### src/rtl/adc_link_pkg.sv
// Shared definitions for the Addatone ADC control link: frame geometry,
// word order and the SPI transmitter state encoding.
package adc_link_pkg;

    localparam int NUM_WORDS  = 5;
    localparam int WORD_BITS  = 16;
    localparam int FRAME_BITS = NUM_WORDS * WORD_BITS;

    // Word positions within a frame; word 0 is transmitted first.
    localparam int IDX_FREQ       = 0;
    localparam int IDX_HARM_SCALE = 1;
    localparam int IDX_SCALE_INIT = 2;
    localparam int IDX_FREQ_SCALE = 3;
    localparam int IDX_COMB       = 4;

    typedef enum logic [2:0] {
        IDLE  = 3'd0,
        SETUP = 3'd1,
        SHIFT = 3'd2,
        HOLD  = 3'd3,
        GAP   = 3'd4
    } tx_state_t;

endpackage

### src/rtl/spi_half_bit_timer.sv
// Counts core clocks within one SCK half period and flags the last one.
// Cleared whenever the owning FSM changes state so each state starts aligned.
module spi_half_bit_timer #(
    parameter int CLKS_PER_HALF_BIT = 4
) (
    input  logic i_Clock,
    input  logic i_Reset,
    input  logic i_Clear,
    output logic o_Half_Tick
);

    localparam int CW = $clog2(CLKS_PER_HALF_BIT);
    localparam logic [CW-1:0] LAST = CW'(CLKS_PER_HALF_BIT - 1);

    logic [CW-1:0] count_q;

    always_ff @(posedge i_Clock) begin
        if (i_Reset || i_Clear) begin
            count_q <= '0;
        end else if (count_q == LAST) begin
            count_q <= '0;
        end else begin
            count_q <= count_q + 1'b1;
        end
    end

    assign o_Half_Tick = (count_q == LAST);

endmodule

### src/rtl/adc_spi_frame_tx.sv
// SPI mode-0 master sending one 80-bit control frame (five 16-bit words).
// Optional build macro ADC_TX_AUTO_REPEAT_EN adds a periodic frame request.
module adc_spi_frame_tx
    import adc_link_pkg::*;
#(
    parameter int CLKS_PER_HALF_BIT = 4
`ifdef ADC_TX_AUTO_REPEAT_EN
    , parameter logic [15:0] FRAME_INTERVAL = 16'd48000
`endif
) (
    input  logic        i_Clock,
    input  logic        i_Reset,
    input  logic [15:0] i_Data0,
    input  logic [15:0] i_Data1,
    input  logic [15:0] i_Data2,
    input  logic [15:0] i_Data3,
    input  logic [15:0] i_Data4,
    input  logic        i_Send,
    output logic        o_Ready,
    output logic        o_Done,
    output logic        o_SPI_CS,
    output logic        o_SPI_Clock,
    output logic        o_SPI_Data,
    output logic [2:0]  o_State
);

    // Handshake: a frame is accepted on any edge where o_Ready=1 and the
    // request is high; requests while busy are dropped, never queued.

    tx_state_t             state_q, state_d;
    logic [FRAME_BITS-1:0] shift_q, shift_d, frame_load;
    logic [6:0]            bit_cnt_q, bit_cnt_d;
    logic                  sck_q, sck_d;
    logic                  cs_q, cs_d;
    logic                  mosi_q, mosi_d;
    logic                  done_q, done_d;
    logic                  gap_half_q, gap_half_d;
    logic                  half_tick;
    logic                  send_req;
    logic [WORD_BITS-1:0]  words [NUM_WORDS];

    assign words[IDX_FREQ]       = i_Data0;
    assign words[IDX_HARM_SCALE] = i_Data1;
    assign words[IDX_SCALE_INIT] = i_Data2;
    assign words[IDX_FREQ_SCALE] = i_Data3;
    assign words[IDX_COMB]       = i_Data4;

    always_comb begin
        frame_load = '0;
        for (int w = 0; w < NUM_WORDS; w++) begin
            frame_load[FRAME_BITS-1-w*WORD_BITS -: WORD_BITS] = words[w];
        end
    end

`ifdef ADC_TX_AUTO_REPEAT_EN
    logic [15:0] interval_q;

    always_ff @(posedge i_Clock) begin
        if (i_Reset) begin
            interval_q <= '0;
        end else if (interval_q == FRAME_INTERVAL - 16'd1) begin
            interval_q <= '0;
        end else begin
            interval_q <= interval_q + 16'd1;
        end
    end

    assign send_req = i_Send | (interval_q == 16'd0);
`else
    assign send_req = i_Send;
`endif

    spi_half_bit_timer #(
        .CLKS_PER_HALF_BIT(CLKS_PER_HALF_BIT)
    ) u_timer (
        .i_Clock    (i_Clock),
        .i_Reset    (i_Reset),
        .i_Clear    (state_d != state_q),
        .o_Half_Tick(half_tick)
    );

    always_comb begin
        state_d    = state_q;
        shift_d    = shift_q;
        bit_cnt_d  = bit_cnt_q;
        sck_d      = 1'b0;
        done_d     = 1'b0;
        gap_half_d = 1'b0;
        case (state_q)
            IDLE: begin
                if (send_req) begin
                    state_d   = SETUP;
                    shift_d   = frame_load;
                    bit_cnt_d = '0;
                end
            end
            SETUP: begin
                if (half_tick) state_d = SHIFT;
            end
            SHIFT: begin
                sck_d = sck_q;
                if (half_tick) begin
                    if (!sck_q) begin
                        sck_d = 1'b1;
                    end else begin
                        sck_d = 1'b0;
                        // The final bit stays on MOSI through HOLD.
                        if (bit_cnt_q == 7'(FRAME_BITS - 1)) begin
                            state_d = HOLD;
                        end else begin
                            shift_d   = {shift_q[FRAME_BITS-2:0], 1'b0};
                            bit_cnt_d = bit_cnt_q + 7'd1;
                        end
                    end
                end
            end
            HOLD: begin
                if (half_tick) begin
                    state_d = GAP;
                    done_d  = 1'b1;
                end
            end
            GAP: begin
                gap_half_d = gap_half_q;
                if (half_tick) begin
                    if (gap_half_q) state_d = IDLE;
                    else            gap_half_d = 1'b1;
                end
            end
            default: state_d = IDLE;
        endcase
        cs_d   = !(state_d inside {SETUP, SHIFT, HOLD});
        mosi_d = cs_d ? 1'b0 : shift_d[FRAME_BITS-1];
    end

    always_ff @(posedge i_Clock) begin
        if (i_Reset) begin
            state_q    <= IDLE;
            shift_q    <= '0;
            bit_cnt_q  <= '0;
            sck_q      <= 1'b0;
            cs_q       <= 1'b1;
            mosi_q     <= 1'b0;
            done_q     <= 1'b0;
            gap_half_q <= 1'b0;
        end else begin
            state_q    <= state_d;
            shift_q    <= shift_d;
            bit_cnt_q  <= bit_cnt_d;
            sck_q      <= sck_d;
            cs_q       <= cs_d;
            mosi_q     <= mosi_d;
            done_q     <= done_d;
            gap_half_q <= gap_half_d;
        end
    end

    assign o_Ready     = (state_q == IDLE);
    assign o_Done      = done_q;
    assign o_SPI_CS    = cs_q;
    assign o_SPI_Clock = sck_q;
    assign o_SPI_Data  = mosi_q;
    assign o_State     = state_q;

endmodule

### config.mk
export PLATFORM = ihp-sg13g2
export DESIGN_NAME = adc_spi_frame_tx
export DESIGN_NICKNAME = d
export VERILOG_FILES = /design/src/rtl/adc_link_pkg.sv /design/src/rtl/spi_half_bit_timer.sv /design/src/rtl/adc_spi_frame_tx.sv
export SDC_FILE = /design/constraint.sdc
export NUM_CORES = 1
export LEC_CHECK = 0
export BUFFER_PORTS_ARGS = -buffer_cell sg13g2_buf_1
export CAP_MARGIN = 5
export CORE_MARGIN = 20
export CORE_UTILIZATION = 29
export CTS_CLUSTER_DIAMETER = 40
export DETAILED_ROUTE_END_ITERATION = 10
export GPL_TIMING_DRIVEN = 0
export PLACE_DENSITY = 0.53
export SLEW_MARGIN = 20
export SYNTH_ARGS = -nofsm -noshare
export SYNTH_HDL_FRONTEND = slang
export SYNTH_SLANG_ARGS = --single-unit
### constraint.sdc
create_clock -name i_Clock -period 1.4 [get_ports i_Clock]
set_input_delay 0.14 -clock i_Clock [delete_from_list [all_inputs] [get_ports i_Clock]]
set_output_delay 0.14 -clock i_Clock [all_outputs]
set_load 0.02 [all_outputs]
==> results of run 1 <==
[worst min path at each step]
stage                              from                        to  slack [ns]  cells after the start
2_1_floorplan                i_Data4[0]   shift_q[0]$_SDFFE_PP0P_        0.25                      2
3_3_place_gp   shift_q[23]$_SDFFE_PP0P_  shift_q[23]$_SDFFE_PP0P_        0.29                      2
3_5_place_dp   shift_q[10]$_SDFFE_PP0P_  shift_q[10]$_SDFFE_PP0P_        0.29                      2
4_1_cts                      i_Data4[0]   shift_q[0]$_SDFFE_PP0P_        0.02                      3
5_1_grt                     i_Data3[15]  shift_q[31]$_SDFFE_PP0P_        0.02                      3
6_report                     i_Data4[0]   shift_q[0]$_SDFFE_PP0P_        0.03                      3
[synthesized netlist by cell type]
library cell,count
or2_1,2
or4_1,1
nand3_1,6
a21oi_1,84
and4_1,2
xnor2_1,2
and2_1,7
nand2b_1,1
nor2_1,12
mux2_1,2
a221oi_1,1
inv_1,5
buf_4,1
xor2_1,4
a21oi_2,1
o21ai_1,5
nor3_1,3
nor2b_1,2
and3_1,1
a22oi_1,79
or3_1,3
nor4_2,1
buf_1,21
nand3b_1,1
a21o_1,1
dfrbpq_1,97
nand2_1,84
tiehi,1
nand4_1,1
buf_2,16
[worst max-delay path: cells and delay by family, from the launching register on]
kind	cells	cell delay (ns)
AND/OR/NAND/NOR	3	0.36
AO/OA/AOI/OAI	2	0.18
buffers and inverters	5	0.47
flip-flops	1	0.19
[sequential cells by signal, indices dropped and copies added (netlist names)]
| signal | flops |
|---|---|
| o_SPI_CS | 1 |
| o_Done | 1 |
| o_SPI_Clock | 1 |
| shift_q | 80 |
| u_timer.count_q | 2 |
| o_SPI_Data | 1 |
| o_State | 3 |
| bit_cnt_q | 7 |
| gap_half_q | 1 |
[logic make-up (layout without fill, tap and decap cells)]
family                 Yosys count  count (layout)
other                            1              97
buffers and inverters           43             228
AO/OA/AOI/OAI                  171             171
AND/OR/NAND/NOR                127             127
XOR/XNOR                         6               6
multiplexers                     2               2
flip-flops                      97              97
[per-stage QoR]
step	total power [mW]	TNS, ns	cell area [µm²]	instances	utilization, %
after floorplan	4.21	0	8660	543	-
after global placement	4.34	-11.22	9310	632	34.7
after detailed placement	4.38	-33.81	9580	669	35.7
after CTS	7.06	0	10700	724	39.9
after global routing	7.26	-0.348	11000	728	40.8
final	7.03	0	11000	728	40.8
[layout make-up]
cell class                      count  area share, %
Sequential cell                    97           43.5
Multi-Input combinational cell    306           26.4
Timing Repair Buffer              155           12.6
Clock buffer                       17           6.84
Tie cell                           97           6.43
Buffer                             36           3.25
Clock inverter                     15          0.745
Inverter                            5          0.248
[power by group through the flow]
stage               logic (mW)  clock network (mW)  registers, mW
CTS                      0.400                2.69           3.97
floorplan                0.214                   0           3.99
global route             0.482                2.80           3.98
detailed placement       0.377                   0           4.01
finish                   0.425                2.64           3.97
global placement         0.342                   0           4.00
[metal layers]
metal | up-vias | GRT usage, % | wire length, µm
Metal1 | 2151 | - | -
Metal2 | 1736 | 15.0 | 10000
Metal3 | 51 | 9.75 | 8320
Metal4 | 2 | 0.128 | 279
Metal5 | - | 0 | 7
[what timing repair did]
action,CTS,global route
resized for setup,35,35
endpoints found under the hold margin,0,0
setup buffers,24,8
endpoints found under the setup margin,86,77
pin swaps,7,8
==> metrics.txt, run 1 <==
status complete, but fails checks; failing checks max-fanout violations; initial antenna violation count 0; Worst-Skew Late Latency 0.30 ns; drt drc 0; # rows 43; initial DRC count 179; initial core utilization 29.7%; R2R cell count 10; htree depth 4; CTS tree done; first-pass GRT wire length around 28000 µm; count of different cell masters after synthesis 30; tap cell count 0; worst setup margin roughly 0.077 ns; Final Hold Fails 0; largest family of logic cells by synthesized area compound AO/OA/AOI/OAI gates; PortBufs 89; worst setup path start bit_cnt_q[2]$_SDFFE_PP0P_; Seq/Total Area, Yosys 59.7%; clock sinks 97; min Tclk post-route 1.32 ns; cell count after synthesis 447; n_diodes 0; Core Region between 0.02 and 0.03 mm²; startpoint types register; post-synthesis xor/xnor area fraction 1.09%; RSZ-0062 raised after global routing true; FILL cells between 1500 and 2000; Sw Ratio 16.8%; CP Capture Type register; post-synthesis mux area share less than 1%; cells along the critical path and4_2 > nand3_1 > buf_2 > a21oi_2 > buf_8 > buf_16 > buf_2 > buf_8 > nand2_1 > a21oi_1; multi-input logic area 0.00289 mm²; Slew @ Worst Pin 0.222 ns; pins over their fanout limit 1; clock skew approximately 0.0028 ns; post-synthesis compound-gate area fraction 21.4%; reg-to-reg startpoint bit_cnt_q[2]$_SDFFE_PP0P_; die height 206 µm; synthesized area per cell 17.8 µm²; Pint around 5.8 mW; grt ovf 0; Syn-to-layout area delta 37.6%; Reg2Reg Setup Slack a little under 0.08 ns; YS warnings 1; worst setup path end shift_q[68]$_SDFFE_PP0P_; Synth Cell Area 0.00796 mm²; max incr delay on CP 0.19 ns; post-synthesis simple-gate area fraction 12.9%; clock network power share 37.5%; P_sw about 1.2 mW; CTS Root Cell buf_8; Worst slew margin 91.1%; Hold Path Class in -> reg; post-synth top area share 59.7%; vias in the first global route roughly 4200; Via-to-Cell Ratio 5.41; Yosys top cell by area dfrbpq_1; commonest cells after routing, fill and taps aside buf_1, tiehi, dfrbpq_1, nand2_1, a21oi_1; Critical-path top delay cell dfrbpq_2; All-Layer GR Usage 6.07%; CP max FO 8; reg2reg end shift_q[68]$_SDFFE_PP0P_; sequential cell area 0.00476 mm²; Worst EP arrival 1.49 ns; Pleak ~1000 nW; gp weighted congestion around 0.53; Pins Over Slew Limit 0; Via Count 3940; Area contributors post-synth dfrbpq_1, a22oi_1, a21oi_1, nand2_1, buf_1; most common cell after layout, fill and taps aside buf_1; Layout Nets 798; max-cap violations 0; largest net degree at the start of global routing 17; peak supply drop 19.1 mV; Power Dens Cells 642 mW/mm²; die area about 0.042 mm²; I/O pins 91; clock tree buffer depth 2; crit path kind reg -> reg; Post-Place Setup Slack -0.575 ns; CTS buffer count 17; hold_buf cts 0; ANT nets after route 0; DR WL/cell 25.6 µm; hold slack between 0.03 and 0.04 ns; Final Cycle Share 94.5%; final setup violation count 0; clock-pin transition on the worst setup and hold timing paths ~0.030 ns; Max Freq approximately 0.76 GHz; DR pass1 iterations 4; part of the power in registers 56.5%; die width 206 µm; Gate power share 6.0%; share of cells above drive strength 1 between 10 and 15%; required time of the critical path 1.57 ns; routed wire length about 19000 µm; Final HPWL DP 14400 µm; #FFs+latches synth 97
Note: power is estimated with default switching activity, not from simulation.
==> run 2: changes to the inputs <==
Settings changed: ABC_AREA from default to 1, PLACE_DENSITY 0.53 to 0.52.
==> run 2 against run 1 <==
Effect of this change: utilization fell by 2.4 points; highest routed layer is now Metal4; synthesized cell count rose by 56%; sequential power barely moved; the run still ends with max-fanout violations unresolved.
==> metrics.txt, run 2 <==
status complete, but fails checks; failing checks max-fanout violations; Pins Over Slew Limit 0 (unchanged); Power Dens Cells 589 mW/mm² (-8.3%); commonest cells after routing, fill and taps aside nor2_1, buf_1, inv_1, tiehi, dfrbpq_1; ANT nets after route 0 (unchanged); top cells by count, synth nor2_1, nand2_1, dfrbpq_1, inv_1, o21ai_1; hold slack 0.0818 ns (+0.0503 ns); Slew @ Worst Pin 0.185 ns (-0.0371 ns); share of cells above drive strength 1 10.6% (+0.29 points); clock sinks 97 (unchanged); startpoint types register; Core Region 0.0320 mm² (+19%); CP dominant cell by count nand2_2; initial core utilization 29.5% (-0.15 points); ys flop type dfrbpq_1; first-pass GRT wire length 29000 µm (+1.7%); PortBufs 89 (unchanged); Worst-Skew Late Latency 0.31 ns (about the same); initial DRC count 102 (-43%); Pleak 1270 nW (+22%); Hold Path Class in -> reg; die height 220 µm (+7.1%); required time of the critical path 1.59 ns (+0.02 ns); #FFs+latches synth 97 (unchanged); synthesized area per cell 13.5 µm² (-24%); I/O pins 91 (unchanged); Critical-path top delay cell dfrbpq_1; DR pass1 iterations 4 (unchanged); CP max FO 8 (unchanged); vias in the first global route 4675 (+12%); busiest grt layer Metal2; htree depth 4 (unchanged); drt drc 0 (unchanged); max-cap violations 0 (unchanged); cell count after synthesis 699 (+56%); Metal2 Usage GRT 12.4% (-2.6 points); post-synth top area share 50.4% (-9.4 points); largest net degree at the start of global routing 17 (unchanged); GR Layer Usage Metal3 8.97% (-0.78 points); count of different cell masters after synthesis 23 (-23%); CP Capture Type register; Yosys top cell by area dfrbpq_1; Finished Core Util 38.4% (-2.4 points); Worst EP arrival 1.46 ns (-0.03 ns); n_diodes 0 (unchanged); clock skew 0.0116 ns (+0.00883 ns); grt ovf 0 (unchanged); gp weighted congestion 0.493 (-7.1%); max reg flops 80 (unchanged); Layout Nets 1033 (+29%); tap cell count 0 (unchanged); CTS tree done; crit path kind reg -> reg; Final Cycle Share 91.1% (-3.4 points); Metal4 WL 52 µm (-81%); YS warnings 1 (unchanged); P_sw 1.27 mW (+7.3%); peak supply drop 14.2 mV (-26%); die area 0.0486 mm² (+15%); clock network power share 36.5% (-1.0 points); initial antenna violation count 0 (unchanged); pins over their fanout limit 1 (unchanged); Metal2 wire length 9770 µm (-2.5%); cells along the critical path nand2_2 > inv_2 > nand2_2 > nor2_2 > nand2_2 > buf_4 > buf_8 > buf_4 > buf_2 > o21ai_1 > nor2_1 > nor2_1; Seq/Total Area, Yosys 50.4% (-9.4 points); Final Hold Fails 0 (unchanged); Metal4 Use GR 0% (-0.13 points); clock-pin transition on the worst setup and hold timing paths 0.03 ns (about the same); Area contributors post-synth dfrbpq_1, nor2_1, o21ai_1, nand2_1, inv_1; routed wire length 18300 µm (-1.6%); clock tree buffer depth 2 (unchanged); die width 220 µm (+7.1%); Synth Cell Area 0.00943 mm² (+19%); min Tclk post-route 1.27 ns (-0.0479 ns); All-Layer GR Usage 5.26% (-0.81 points); Via Count 4380 (+11%); CTS buffer count 17 (unchanged); Sw Ratio 17.6% (+0.75 points); Max Freq 0.784 GHz (+3.8%); Via-to-Cell Ratio 4.55 (-16%); part of the power in registers 54.9% (-1.6 points); Syn-to-layout area delta 30.1%; max incr delay on CP 0.21 ns (+0.02 ns); Worst slew margin 92.6% (+1.5 points); count leader, synth nor2_1; final setup violation count 0 (unchanged); Top reg by flops shift_q; Final HPWL DP 14500 µm (+0.80%); routed length on Metal3 8500 µm (+2.2%); CTS Root Cell buf_8; Gate power share 8.6% (+2.6 points); # rows 47 (+9.3%); DR WL/cell 19.0 µm (-26%); Pint 5.95 mW (+1.8%); most common cell after layout, fill and taps aside nor2_1
run 2: worst max-delay path, delay by kind of cell (launching register included):
kind / cells / cell delay, ns
buffers and inverters: 5 / 0.42
DFF: 1 / 0.21
and+or+nand+nor: 6 / 0.40
AOI/OAI and AO/OA: 1 / 0.13
run 2: metal layers:
metal   share of wire, %  vias up
Metal3                46       10
Metal5                 0        -
Metal2                53     1755
Metal1                 -     2615
Metal4              0.28        0
run 2: final timing paths:
path,start,endpoint,slack (ns),cells after the start
min,i_Reset,o_Done$_SDFF_PP0_,0.08,2
min reg2reg,u_timer.count_q[0]$_SDFF_PP0_,u_timer.count_q[0]$_SDFF_PP0_,0.27,1
max,u_timer.count_q[1]$_SDFF_PP0_,shift_q[52]$_SDFFE_PP0P_,0.13,12
max reg2reg,u_timer.count_q[1]$_SDFF_PP0_,shift_q[52]$_SDFFE_PP0P_,0.13,12
run 2: final cells by class:
cell class	instances	area, µm²
plain buffers	36	479
clock buffers	17	749
clock inverters	15	81.6
fillers	2147	19700
inverters	95	528
multi-input cells	470	3730
flip-flops and latches	97	4760
tie cells	97	704
repair buffers	136	1240
run 2: through the flow:
| stage | total power [mW] | setup slack [ns] | area, µm² | TNS, ns | cells |
|---|---|---|---|---|---|
| floorplan | 4.37 | 0.288 | 10100 | 0 | 795 |
| global placement | 4.53 | 0.0238 | 10800 | 0 | 884 |
| detailed placement | 4.56 | -0.470 | 11000 | -29.93 | 920 |
| CTS | 7.27 | 0.00912 | 12000 | 0 | 960 |
| global route | 7.51 | -0.000862 | 12300 | -0.00147 | 963 |
| finish | 7.22 | 0.125 | 12300 | 0 | 963 |
run 2: cells by family (layout without fill, tap and decap cells):
logic type,Yosys count,after routing,share of synthesized area (%)
flops,97,97,50.4
compound gates,92,92,8.85
buf+inv,131,299,10.4
other cells,1,97,0.0769
simple gates,378,378,30.3
run 2: what timing repair did:
action | CTS | global route
setup buffers | 7 | 3
gates resized for setup | 33 | 35
endpoints found under the hold margin | 1 | 0
setup endpoints to repair | 90 | 74
hold buffers | 1 | 0
gates cloned | 0 | 0
pin swaps | 4 | 9
run 2: power by group through the flow:
stage | Clock, mW | Combinational [mW] | Sequential (mW)
final | 2.64 | 0.624 | 3.96
after global routing | 2.82 | 0.720 | 3.97
after CTS | 2.72 | 0.596 | 3.96
after detailed placement | 0 | 0.564 | 4.00
after global placement | 0 | 0.537 | 4.00
after floorplan | 0 | 0.373 | 4.00
